[config.mk]
export PLATFORM = ihp-sg13g2
export DESIGN_NAME = if_id_queue
export DESIGN_NICKNAME = d
export VERILOG_FILES = /design/src/rtl/if_id_queue_pkg.sv /design/src/rtl/if_id_queue.sv
export SDC_FILE = /design/constraint.sdc
export NUM_CORES = 1
export LEC_CHECK = 0
export BUFFER_PORTS_ARGS = -buffer_cell sg13g2_buf_2
export CAP_MARGIN = 20
export CORE_ASPECT_RATIO = 0.6
export CORE_MARGIN = 24
export CORE_UTILIZATION = 50
export CTS_BUF_LIST = sg13g2_buf_8
export CTS_CLUSTER_SIZE = 4
export DETAILED_ROUTE_END_ITERATION = 6
export GPL_ROUTABILITY_DRIVEN = 0
export PLACE_DENSITY = 0.75
export SETUP_SLACK_MARGIN = 0.2
export SLEW_MARGIN = 20
export SYNTH_ARGS = -nofsm -noshare
export SYNTH_HDL_FRONTEND = slang
export SYNTH_SLANG_ARGS = --single-unit
[constraint.sdc]
create_clock -name clk -period 1.05 [get_ports clk]
set_input_delay 0.0525 -clock clk [delete_from_list [all_inputs] [get_ports clk]]
set_output_delay 0.0525 -clock clk [all_outputs]
set_load 0.01 [all_outputs]
[src/rtl/if_id_queue_pkg.sv]
// -----------------------------------------------------------------------------
// if_id_queue_pkg
// Shared fetch/decode pipeline definitions:
//   NOP_INSTR      canonical no-op (addi x0,x0,0) shown to decode when idle
//   AW_DEF/IW_DEF  default instruction address / instruction widths
//   fetch_entry_t  one fetched instruction with its address, default widths
// -----------------------------------------------------------------------------
package if_id_queue_pkg;

  localparam int          AW_DEF    = 10;
  localparam int          IW_DEF    = 32;
  localparam logic [31:0] NOP_INSTR = 32'h00000013;

  typedef struct packed {
    logic [IW_DEF-1:0] instr;
    logic [AW_DEF-1:0] addr;
  } fetch_entry_t;

endpackage

[src/rtl/if_id_queue.sv]
// -----------------------------------------------------------------------------
// if_id_queue
// Instruction queue between fetch and decode. Buffers up to DEPTH fetched
// {instruction, address} pairs and hands the oldest one to decode through a
// valid/ready handshake. A taken branch flushes everything buffered.
//
// Ports
//   clk          clock, all state changes on the rising edge
//   Reset        synchronous active-high reset, empties the queue
//   InValid      fetch offers Instruction/Add this cycle
//   Instruction  fetched instruction word (IW bits)
//   Add          address of the fetched instruction (AW bits)
//   InReady      queue has a free entry (depends on Count only)
//   Branch       taken branch resolved downstream; flush the queue
//   OutValid     head entry valid
//   OutInstr     head instruction, NOP when empty
//   OutAdd       head address, 0 when empty
//   OutReady     decode consumes the head this cycle
//   Count        number of occupied entries
// -----------------------------------------------------------------------------
module if_id_queue
  import if_id_queue_pkg::*;
#(
  parameter int DEPTH = 4,
  parameter int AW    = AW_DEF,
  parameter int IW    = IW_DEF
) (
  input  logic                     clk,
  input  logic                     Reset,
  input  logic                     InValid,
  input  logic [IW-1:0]            Instruction,
  input  logic [AW-1:0]            Add,
  output logic                     InReady,
  input  logic                     Branch,
  output logic                     OutValid,
  output logic [IW-1:0]            OutInstr,
  output logic [AW-1:0]            OutAdd,
  input  logic                     OutReady,
  output logic [$clog2(DEPTH):0]   Count
);

  localparam int PW = $clog2(DEPTH);
  localparam int CW = PW + 1;

  // Same layout as fetch_entry_t, but sized by this instance's parameters.
  typedef struct packed {
    logic [IW-1:0] instr;
    logic [AW-1:0] addr;
  } entry_t;

  entry_t        r_mem [DEPTH];
  logic [PW-1:0] r_rd_ptr;
  logic [PW-1:0] r_wr_ptr;
  logic [CW-1:0] r_count;

  logic w_full;
  logic w_empty;
  logic w_push;
  logic w_pop;

  assign w_full  = (r_count == CW'(DEPTH));
  assign w_empty = (r_count == '0);

  // A branch cancels both sides: the incoming fetch is wrong-path and the
  // head must not be handed to decode in the flush cycle.
  assign w_push = InValid & ~w_full & ~Branch;
  assign w_pop  = ~w_empty & OutReady & ~Branch;

  assign InReady  = ~w_full;
  assign OutValid = ~w_empty;
  assign Count    = r_count;
  assign OutInstr = w_empty ? IW'(NOP_INSTR) : r_mem[r_rd_ptr].instr;
  assign OutAdd   = w_empty ? '0             : r_mem[r_rd_ptr].addr;

  // Storage carries no reset: contents are meaningless while Count says so.
  always_ff @(posedge clk) begin
    if (!Reset && w_push) begin
      r_mem[r_wr_ptr] <= '{instr: Instruction, addr: Add};
    end
  end

  // Pointers wrap modulo DEPTH by natural overflow (DEPTH is a power of two).
  always_ff @(posedge clk) begin
    if (Reset || Branch) begin
      r_rd_ptr <= '0;
      r_wr_ptr <= '0;
      r_count  <= '0;
    end else begin
      if (w_push) r_wr_ptr <= r_wr_ptr + PW'(1);
      if (w_pop)  r_rd_ptr <= r_rd_ptr + PW'(1);
      case ({w_push, w_pop})
        2'b10:   r_count <= r_count + CW'(1);
        2'b01:   r_count <= r_count - CW'(1);
        default: r_count <= r_count;
      endcase
    end
  end

endmodule

Yosys cells after proc, flatten, opt, wreduce, memory -nomap -nowiden:

Memory sizes are Yosys's and may differ from the RTL's. A register that Yosys moved wholly into a read port is not among the register bits.
Cells that the tools add are included.

* bits in latches: 0
* ROM bits: 0
* bits in registers: 7
* word-level logic and storage cells: 30
* memories kept: 1
* output and inout bits: 47
* input bits: 47
* bits in writable memories: 168

* reduce and logical (&&, ||, !) cells: 5
* equality and inequality tests: 3
* $mul: 0
* add/sub/neg operators: 4
* mux-type cells: 7
* shift-type cells: 0
* bitwise operators: 7
* $lt $le $gt $ge: 0
* div/mod/pow operators: 0

Memories
* r_mem: words 4, bits a word 42, read ports 1, clocked after Yosys merged registers in 1, wr ports 1, RTL line if_id_queue.sv:51 `entry_t r_mem [DEPTH];`

Operators by type and width (count)
* 2-to-1 mux 32 bit: 1
* 2-to-1 mux 10 bit: 1
* one-hot mux 3 bit (2 select lines): 1
* adder 2 x 1 -> 2 bit (second input constant): 2
* bitwise AND 1 bit: 4
* 2-to-1 mux 2 bit: 2
* adder 3 x 1 -> 3 bit (second input constant): 1
* == test 3 bit (second input constant): 1
* zero test 3 bit: 1
* inverter 1 bit: 3
* subtractor 3 x 1 -> 3 bit (second input constant): 1
* == test 2 x 1 -> 1 bit (second input constant): 1
* == test 2 bit (second input constant): 1
* 2-to-1 mux 1 bit: 2
* nonzero test 2 bit: 1
* logical AND 1 bit: 1
* zero test 1 bit: 1
* logical OR 1 bit: 1

Longest topological paths before layout:

Gate-level depths: netlist of run 1.

* depth in word-level cells: 7
* gate-level depth with buffers: 8
* gate-level depth less buffers: 5

Least setup slack after synthesis of run 1:

No wires, ideal clock.

* path type: reg-to-reg
* start: register r_count[0] (netlist: Count[0])
* end: memory r_mem[0][0] (netlist name)
* setup time: 0.122 ns
* arrival: 0.993 ns
* stages on the path, launching flop included: 8
* path slack: -0.065 ns
* clock period less this slack: 1.115 ns
* required time: 0.928 ns
* cells stage by stage: dfrbpq_1 buf_16 nor2_2 and2_2 nor4_2 buf_8 buf_16 mux2_1

* longest elaborated chain between the ends: 7

RTL lines
* start, declared: RTL line if_id_queue.sv:54 `logic [CW-1:0] r_count;`
* start signal, assigned: RTL line if_id_queue.sv:92 `2'b10: r_count <= r_count + CW'(1);`
* start signal, assigned: RTL line if_id_queue.sv:93 `2'b01: r_count <= r_count - CW'(1);`
* start signal, assigned: RTL line if_id_queue.sv:94 `default: r_count <= r_count;`
* == test 3 bit: RTL line if_id_queue.sv:61 `assign w_full = (r_count == CW'(DEPTH));`
* inverter 1 bit: RTL line if_id_queue.sv:66 `assign w_push = InValid & ~w_full & ~Branch;`
* bitwise AND 1 bit (2 in series): RTL line if_id_queue.sv:66
* logical AND 1 bit: RTL line if_id_queue.sv:77 `if (!Reset && w_push) begin`
* 2-to-1 mux 1 bit: RTL line if_id_queue.sv:77
* 2-to-1 mux 1 bit (not written as such): RTL line if_id_queue.sv:78 `r_mem[r_wr_ptr] <= '{instr: Instruction, addr: Add};`
* end, declared: RTL line if_id_queue.sv:51

Every way passes these cells.

Worst setup path in the final report of run 1:

* start: register r_count[1] (netlist: Count[1])
* end: output port OutInstr[13]

* longest elaborated chain between the ends: 2

RTL lines
* zero test 3 bit: RTL line if_id_queue.sv:62 `assign w_empty = (r_count == '0);`
* 2-to-1 mux 32 bit: RTL line if_id_queue.sv:72 `assign OutInstr = w_empty ? IW'(NOP_INSTR) : r_mem[r_rd_ptr].instr;`
* end, declared: RTL line if_id_queue.sv:36 `output logic [IW-1:0] OutInstr,`

Every way passes these cells.

==> results of run 1 <==
[cells in the mapped netlist]
library cell and instances:
mux4_1 42, mux2_2 2, dfrbpq_1 177, buf_2 5, buf_16 13, and2_2 1
and4_1 1, nand2b_1 3, nor3_2 1, and2_1 39, tiehi 1, a21o_1 1
buf_8 9, nand2_1 3, nor2b_1 4, a21oi_1 5, buf_1 7, buf_4 5
or2_1 5, nor4_2 2, nor3_1 2, a221oi_1 1, inv_2 1, inv_1 2
nand3_1 2, xnor2_1 2, nor4_1 1, nor2_1 6, mux2_1 169, nand3b_1 1
xor2_1 2, nor2_2 2
[state kept, by name (all words and copies together) (netlist names), named ones only]
name and flops:
Count 3, r_wr_ptr 2, r_mem 168, r_rd_ptr 2
[per-layer routing]
metal	up-vias	wire length, um	global-route usage
Metal1	2774	-	-
Metal2	2499	17000	0.196
Metal3	52	11900	0.115
Metal4	0	239	0
Metal5	-	0	0
[area by class of cell]
type | count | share of cell area
timing repair buffer | 245 | 0.209
tie | 177 | 0.0605
inverter | 3 | 0.00111
multi-input combinational | 297 | 0.263
clock buffer | 49 | 0.0544
sequential | 177 | 0.409
clock inverter | 15 | 0.00384
[power breakdown]
group	internal [W]	switching (W)	total, W
combinational	0.000958	0.000494	0.00145
sequential	0.00998	0.000238	0.0102
clock	0.00346	0.00202	0.00548
[worst min-delay path by stage]
| stage | start | end | slack, ps | depth (start not counted) |
|---|---|---|---|---|
| after global routing | Branch | Count[0] | 90 | 4 |
| final | Branch | Count[0] | 110 | 4 |
| after global placement | Instruction[13] | r_mem[3][23] | 270 | 2 |
| after floorplan | Add[0] | r_mem[0][0] | 180 | 1 |
| after CTS | OutReady | Count[2] | 40 | 4 |
| after detailed placement | Instruction[19] | r_mem[3][29] | 270 | 2 |
[worst max-delay path: stages, from the launching register on]
cell and delay [ps]:
dfrbpq_2 190, buf_8 80, nor3_2 150, inv_4 90, buf_8 100, buf_16 80, and2_1 80, buf_2 90
[cells by family after synthesis]
kind of cell              count (synthesis)  synth area share
AOI/OAI and AO/OA                         7           0.00477
xor gates and xnor gates                  4           0.00382
buffers and inverters                    42            0.0651
DFF                                     177             0.570
muxes                                   213             0.310
other                                     1          0.000477
and+or+nand+nor                          73            0.0457
[through the flow]
| step | setup TNS [ps] | total power, W | worst slack (ps) |
|---|---|---|---|
| 3_3_place_gp | -2300 | 0.0114 | -58.0 |
| 2_1_floorplan | -607 | 0.0111 | -15.2 |
| 3_5_place_dp | -5360 | 0.0115 | -90.8 |
| 5_1_grt | -27060 | 0.0177 | -241 |
| 6_report | -12450 | 0.0172 | -159 |
| 4_1_cts | -9680 | 0.0172 | -175 |
[repair_timing]
action	CTS	global route
cloned	0	0
hold endpoints to repair	168	0
setup buffers	24	10
gates resized for setup	99	27
hold buffers	42	0
pin swaps	16	7
endpoints found under the setup margin	222	223
==> flow_summary.json, run 1 <==
{
  "outcome": "finished, violations left",
  "violations": "fanout limit, setup timing",
  "grt_pass1_vias": 5973,
  "antenna_left": 0,
  "placed_area_um2": 17500,
  "post-route-min-period_ps": 1210,
  "worstReg2RegStart": "Count[2]",
  "num_rows": 35,
  "worstSetupStartpoint": "Count[1]",
  "final_cell_mix": "tiehi (177), dfrbpq_1 (171), mux2_1 (169)",
  "synth_top_area_share": 0.570,
  "seqCellArea_um2": 8680,
  "yosysWarnings": 1,
  "max_cap_violations": 0,
  "start_util": 0.511,
  "netlist_area_um2": 15200,
  "cts_num_sinks": 177,
  "diodes": 0,
  "grt_max_degree": 17,
  "synthToLayoutAreaGrowth_pct": 39.8,
  "rsz0062_at_grt": "yes",
  "clockBufferDepth": 3,
  "crit_type": "flip-flop to output port",
  "num_tap_cells": 0,
  "multi_input_area_um2": 5580,
  "worst_hold_slack_ps": 107,
  "drv_slew": 0,
  "coreArea_um2": 29700,
  "grt_usage": 0.0756,
  "cts_tree": "done",
  "h-tree-depth": 5,
  "placedCellCount": 823,
  "mostFrequentLayoutCell": "tiehi",
  "synthDistinctLibCells": 32,
  "cts_root_buffer": "buf_8",
  "antenna_found_initial": 0,
  "dpl.hpwl_mm": 20.4,
  "overflow": 0,
  "fin_ws_ps": -159,
  "r2r_cells": 9,
  "clock_latency_ps": 300,
  "fp.dieArea_um2": 50000,
  "synth.area.top_cells": "dfrbpq_1 (57%), mux2_1 (20%), mux4_1 (11%)",
  "clock_skew_ps": 5.38,
  "tightest_slew_ps": 240,
  "start_kind": "flip-flop",
  "endpoint_kind": "output port",
  "yosysTopAreaCell": "dfrbpq_1",
  "routed_wl_mm": 29.1,
  "grt_pass1_wl_mm": 43.7,
  "drv_fanout": 1,
  "cp.required_ps": 1000,
  "p_leak_nw": 757,
  "critPathCapture": "OutInstr[13]",
  "worstHoldPathType": "input port to flip-flop",
  "ys_seq_area_frac": 0.570,
  "drc_errors": 0,
  "ys_seq_elements": 177,
  "drtPass1Iterations": 4,
  "fin_nets": 997,
  "rrSetupSlack_ps": -100,
  "maxSlewHeadroom": 0.904,
  "num_vias": 5325,
  "portBuffers": 93,
  "arrival_ps": 1160,
  "dieWidth_um": 273,
  "clk_pin_slew_ps": 30,
  "timing.rr.end": "r_mem[1][40]",
  "cts-buffers-inserted": 49,
  "die_h_um": 183,
  "setup_viol": 205,
  "filler_cell_count": 1139,
  "wl_per_cell_um": 30.2,
  "stdcell_area_um2": 21200,
  "post_synth_inst_count": 517,
  "period_share": 1.15,
  "via_per_inst": 5.53,
  "io_pins": 94,
  "peakVddDrop_uv": 11800,
  "max_freq_ghz": 0.827,
  "final_cells": 963,
  "layout-drive-gt1-share": 0.256,
  "critPathMaxFanout": 8,
  "syn_avg_cell_area_um2": 29.4,
  "finalHoldViolations": 0,
  "final_util": 0.715,
  "drt-initial-drc-count": 244,
  "power_density_nw_per_um2": 807
}
No activity file was read; power rests on OpenSTA's default activity.
==> inputs of run 2 (changes only) <==
--- a/config.mk
+++ b/config.mk
@@ -7,14 +7,16 @@
 export LEC_CHECK = 0
 export BUFFER_PORTS_ARGS = -buffer_cell sg13g2_buf_2
 export CAP_MARGIN = 20
+export CELL_PAD_IN_SITES_DETAIL_PLACEMENT = 1
+export CELL_PAD_IN_SITES_GLOBAL_PLACEMENT = 1
 export CORE_ASPECT_RATIO = 0.6
 export CORE_MARGIN = 24
-export CORE_UTILIZATION = 50
+export CORE_UTILIZATION = 47
 export CTS_BUF_LIST = sg13g2_buf_8
 export CTS_CLUSTER_SIZE = 4
 export DETAILED_ROUTE_END_ITERATION = 6
 export GPL_ROUTABILITY_DRIVEN = 0
-export PLACE_DENSITY = 0.75
+export PLACE_DENSITY_LB_ADDON = 0.1
 export SETUP_SLACK_MARGIN = 0.2
 export SLEW_MARGIN = 20
 export SYNTH_ARGS = -nofsm -noshare
==> run 2 against run 1 <==
Routed wire length up 11%; worst hold slack worse by 11 ps; the flow still finishes with violations (fanout limit, setup timing); sequential power about the same; flip-flop and latch count is the same; setup slack got worse by 68 ps; register-to-register slack worse by 50 ps; sequential share of layout area shrank 1.3 points; design area grew 3.2%; global-route usage is 0.15 points higher.
==> flow_summary.json, run 2 (synthesized netlist as in run 1, its figures left out) <==
{
  "drv_fanout": 1,
  "tightest_slew_ps": 208,
  "cp.required_ps": 1000,
  "critPathBufInv": 3,
  "grt_pass1_vias": 6158,
  "post-route-min-period_ps": 1280,
  "num_vias": 5431,
  "endpoint_kind": "output port",
  "critPathMaxFanout": 8,
  "dpl.hpwl_mm": 21.9,
  "max_cap_violations": 0,
  "metal3WireLength_mm": 13.8,
  "grt_max_degree": 17,
  "rsz0062_at_grt": "yes",
  "arrival_ps": 1220,
  "grt_use_metal4": 0,
  "cts_num_sinks": 177,
  "cts_root_buffer": "buf_8",
  "crit_family": "buffers and inverters",
  "clockBufferDepth": 3,
  "clock_skew_ps": 6.15,
  "largest_reg_flops": 168,
  "pre_cts_ws_ps": -61.5,
  "grt_usage": 0.0771,
  "crit_type": "flip-flop to output port",
  "netSwitchingPower_w": 0.00287,
  "p_int_w": 0.0144,
  "fin_ws_ps": -227,
  "fin_nets": 1010,
  "grt_pass1_wl_mm": 46.9,
  "power.total_w": 0.0173,
  "cts-buffers-inserted": 49,
  "coreArea_um2": 31500,
  "clock_latency_ps": 300,
  "setup_viol": 213,
  "slowest_delay_ps": 250,
  "layout-drive-gt1-share": 0.273,
  "maxSlewHeadroom": 0.917,
  "antenna_found_initial": 0,
  "h-tree-depth": 5,
  "peakVddDrop_uv": 10000,
  "num_rows": 36,
  "period_share": 1.22,
  "swShare": 0.166,
  "max_freq_ghz": 0.783,
  "p_leak_nw": 736,
  "final_cell_mix": "tiehi (177), dfrbpq_1 (172), mux2_1 (169)",
  "p_clk_frac": 0.320,
  "cp_cell_sequence": "buf_8 > buf_4 > mux4_1 > and2_1 > buf_2",
  "start_util": 0.482,
  "worstHoldPathType": "input port to flip-flop",
  "io_pins": 94,
  "grt_util_metal3": 0.127,
  "finalHoldViolations": 0,
  "critical_path.slowest_cell": "mux4_1",
  "rrSetupSlack_ps": -150,
  "overflow": 0,
  "diodes": 0,
  "mostFrequentLayoutCell": "tiehi",
  "top_register": "r_mem",
  "metal4_length_um": 367,
  "drv_slew": 0,
  "violations": "fanout limit, setup timing",
  "synthToLayoutAreaGrowth_pct": 44.3,
  "outcome": "finished, violations left",
  "num_tap_cells": 0,
  "metal2_length_mm": 18.3,
  "drc_errors": 0,
  "gr-usage-metal2": 0.187,
  "busiest_layer": "Metal2",
  "fp.dieArea_um2": 52500,
  "power_density_nw_per_um2": 789,
  "timing.setup.tns_ps": -24390,
  "p_seq_frac": 0.591,
  "drtPass1Iterations": 4,
  "cts_tree": "done",
  "final_util": 0.695,
  "clk_pin_slew_ps": 30,
  "power_frac_comb": 0.089,
  "antenna_left": 0,
  "routed_wl_mm": 32.5,
  "filler_cell_count": 1614,
  "portBuffers": 93,
  "via_per_inst": 5.56,
  "start_kind": "flip-flop",
  "dieWidth_um": 280,
  "drt-initial-drc-count": 229,
  "die_h_um": 187,
  "wl_per_cell_um": 33.3
}
-- run 2: changes by cell type in the layout (fill, tap and decap cells not counted), sizes merged --
cell,before,now
dlygate4sd3,42,43
buf,252,264
-- run 2: power groups by stage --
stage / logic [W] / registers, W / clock network [W]
after floorplan: 0.000886 / 0.0102 / 0
after global placement: 0.00118 / 0.0103 / 0
after detailed placement: 0.00121 / 0.0103 / 0
after CTS: 0.00144 / 0.0102 / 0.00553
after global routing: 0.00167 / 0.0103 / 0.00588
final: 0.00155 / 0.0102 / 0.00554
-- run 2: cell type report --
type                       count  area, um2  area share
timing repair buffer         258       5130       0.234
multi-input combinational    297       5570       0.254
sequential                   177       8680       0.396
inverter                       3       29.0     0.00132
tie                          177       1280      0.0586
clock buffer                  49       1160      0.0527
clock inverter                15       81.6     0.00372
-- run 2: timing repair --
action,4_1_cts,5_1_grt
setup endpoints to repair,222,221
hold buffers,42,1
setup buffers,37,9
resized for setup,123,58
pin swaps,28,10
hold endpoints to repair,163,3
-- run 2: final timing paths --
| kind | startpoint | to | cells past startpoint |
|---|---|---|---|
| setup / recovery | flip-flop | OutInstr[29] | 5 |
| hold / removal | OutReady | r_rd_ptr[1] | 4 |
| setup reg to reg | Count[0] | r_mem[1][28] | 9 |
| hold reg to reg | r_mem[0][16] | r_mem[0][16] | 1 |
-- run 2: tightest hold or removal path: stages --
cell     delay, ps
buf_2          100
nand3_1         70
xor2_1         100
nor2_1          40
-- run 2: metrics by stage --
stage	instance area [um2]	std cells	hold slack, ps
finish	21900	976	95.3
global route	21900	976	86.5
detailed placement	17500	823	273
global placement	17500	823	270
floorplan	16500	693	182
CTS	21200	966	0.476
-- run 2: metal layers --
layer	part of all wire	up-vias
Metal2	0.56	2571
Metal3	0.42	45
Metal4	0.011	0
Metal1	-	2815
Metal5	0	-
==> inputs of run 3 (changes only) <==
--- a/config.mk
+++ b/config.mk
@@ -10,12 +10,12 @@
 export CELL_PAD_IN_SITES_DETAIL_PLACEMENT = 1
 export CELL_PAD_IN_SITES_GLOBAL_PLACEMENT = 1
 export CORE_ASPECT_RATIO = 0.6
-export CORE_MARGIN = 24
 export CORE_UTILIZATION = 47
 export CTS_BUF_LIST = sg13g2_buf_8
-export CTS_CLUSTER_SIZE = 4
+export CTS_CLUSTER_SIZE = 8
 export DETAILED_ROUTE_END_ITERATION = 6
 export GPL_ROUTABILITY_DRIVEN = 0
+export GPL_TIMING_DRIVEN = 0
 export PLACE_DENSITY_LB_ADDON = 0.1
 export SETUP_SLACK_MARGIN = 0.2
 export SLEW_MARGIN = 20
==> run 3 against run 2 <==
The flow still finishes with violations (fanout limit, setup timing); sequential power about the same; sequential share of layout area is 0.98 points lower; clock skew up 4.6 ps; critical endpoint is now OutAdd[0]; largest power group unchanged.
==> flow_summary.json, run 3 (synthesized netlist as in run 1, its figures left out) <==
{
  "filler_cell_count": 1573,
  "wl_per_cell_um": 38.4,
  "cp_common_cell": "buf_8",
  "p_leak_nw": 717,
  "dieWidth_um": 267,
  "dpl.hpwl_mm": 21.8,
  "violations": "fanout limit, setup timing",
  "num_vias": 5841,
  "worstSetupStartpoint": "Count[2]",
  "portBuffers": 92,
  "endpoint_kind": "output port",
  "maxSlewHeadroom": 0.917,
  "final_cell_mix": "tiehi (177), dfrbpq_1 (173), mux2_1 (169)",
  "finalHoldViolations": 0,
  "p_seq_frac": 0.586,
  "drt-initial-drc-count": 291,
  "clockBufferDepth": 3,
  "multi_input_area_um2": 5550,
  "io_pins": 94,
  "seqCellArea_um2": 8680,
  "mostFrequentLayoutCell": "tiehi",
  "largest_reg_flops": 168,
  "critPathBufInv": 7,
  "diodes": 0,
  "worstHoldPathType": "input port to flip-flop",
  "p_int_w": 0.0145,
  "start_kind": "flip-flop",
  "p_clk_frac": 0.322,
  "die_h_um": 174,
  "placed_area_um2": 17500,
  "power_density_nw_per_um2": 778,
  "crit_family": "buffers and inverters",
  "layout-drive-gt1-share": 0.276,
  "drc_errors": 0,
  "critical_path.slowest_cell": "dfrbpq_2",
  "slowest_delay_ps": 190,
  "routed_wl_mm": 38.0,
  "arrival_ps": 1300,
  "rsz0062_at_grt": "yes",
  "antenna_found_initial": 0,
  "cts-buffers-inserted": 49,
  "grt_usage": 0.0905,
  "max_freq_ghz": 0.738,
  "synthToLayoutAreaGrowth_pct": 47.9,
  "coreArea_um2": 31500,
  "outcome": "finished, violations left",
  "grt_max_degree": 17,
  "cts_num_sinks": 177,
  "final_cells": 991,
  "via_per_inst": 5.89,
  "placedCellCount": 815,
  "setup_viol": 216,
  "tightest_slew_ps": 208,
  "crit_type": "flip-flop to output port",
  "top_register": "r_mem",
  "power.total_w": 0.0175,
  "critPathMaxFanout": 5,
  "max_cap_violations": 0,
  "grt_pass1_vias": 6206,
  "fin_ws_ps": -305,
  "overflow": 0,
  "final_util": 0.713,
  "drv_fanout": 1,
  "num_rows": 36,
  "min_from": "Reset",
  "h-tree-depth": 5,
  "stdcell_area_um2": 22500,
  "netSwitchingPower_w": 0.00301,
  "worstReg2RegStart": "Count[2]",
  "drv_slew": 0,
  "pre_cts_ws_ps": -577,
  "num_tap_cells": 0,
  "cp_cell_sequence": "buf_8 > buf_16 > nor3_2 > buf_8 > inv_8 > buf_16 > buf_2 > and2_2 > buf_8",
  "cts_tree": "done",
  "clk_pin_slew_ps": 30,
  "fin_nets": 1025,
  "clock_skew_ps": 10.7,
  "clock_latency_ps": 320,
  "start_util": 0.482,
  "swShare": 0.172,
  "antenna_left": 0,
  "power_frac_comb": 0.092,
  "drtPass1Iterations": 4,
  "post-route-min-period_ps": 1350,
  "cp.required_ps": 1000,
  "fp.dieArea_um2": 46600,
  "grt_pass1_wl_mm": 48.3,
  "cts_root_buffer": "buf_8",
  "period_share": 1.29,
  "peakVddDrop_uv": 19000
}
## run 3: cell count changes in the layout (fill, tap and decap cells not counted), sizes merged
cell and delta:
buf +15
## run 3: routing by layer
layer   wire length (um)  share of wire  vias up  track usage
Metal5                 0              0        -            0
Metal4               807          0.021        0            0
Metal3             15300           0.40      117        0.140
Metal2             21900           0.58     2888        0.232
Metal1                 -              -     2836            -
## run 3: per-stage QoR
| stage | hold WS, ps | setup TNS [ps] |
|---|---|---|
| CTS | 19.9 | -30510 |
| global route | 32.7 | -56930 |
| global placement | 268 | -10800 |
| floorplan | 182 | -607 |
| detailed placement | 271 | -83410 |
| finish | 44.9 | -43200 |
## run 3: cell type report
type | instances | share of cell area
multi-input combinational | 297 | 0.247
sequential | 177 | 0.386
tie | 177 | 0.0571
inverter | 3 | 0.00145
clock inverter | 15 | 0.00363
timing repair buffer | 234 | 0.195
clock buffer | 49 | 0.0514
buffer | 39 | 0.0585
## run 3: what timing repair did
action	4_1_cts	5_1_grt
hold endpoints to repair	169	0
cloned	0	0
hold buffers	43	0
gates resized for setup	141	79
pin swaps	6	7
endpoints found under the setup margin	220	219
setup buffers	30	39
## run 3: tightest hold or removal path, cell delays in order
cell	delay, ps
buf_2	90
nor3_1	60
a21o_1	120
## run 3: path summary, 6_finish.rpt
| check | depth (start not counted) | to | slack (ps) |
|---|---|---|---|
| worst max-delay path | 9 | OutAdd[0] | -300 |
| worst min-delay path | 3 | Count[0] | 40 |
| worst min register to register | 1 | r_mem[1][4] | 320 |
| worst max register to register | 9 | r_mem[3][10] | -250 |
## run 3: power groups by stage
stage	Clock [W]	Sequential, W	Combinational, W
after detailed placement	0	0.0103	0.00119
after floorplan	0	0.0102	0.000886
after CTS	0.00555	0.0102	0.00143
final	0.00563	0.0102	0.00161
after global placement	0	0.0102	0.00114
after global routing	0.00595	0.0103	0.00172
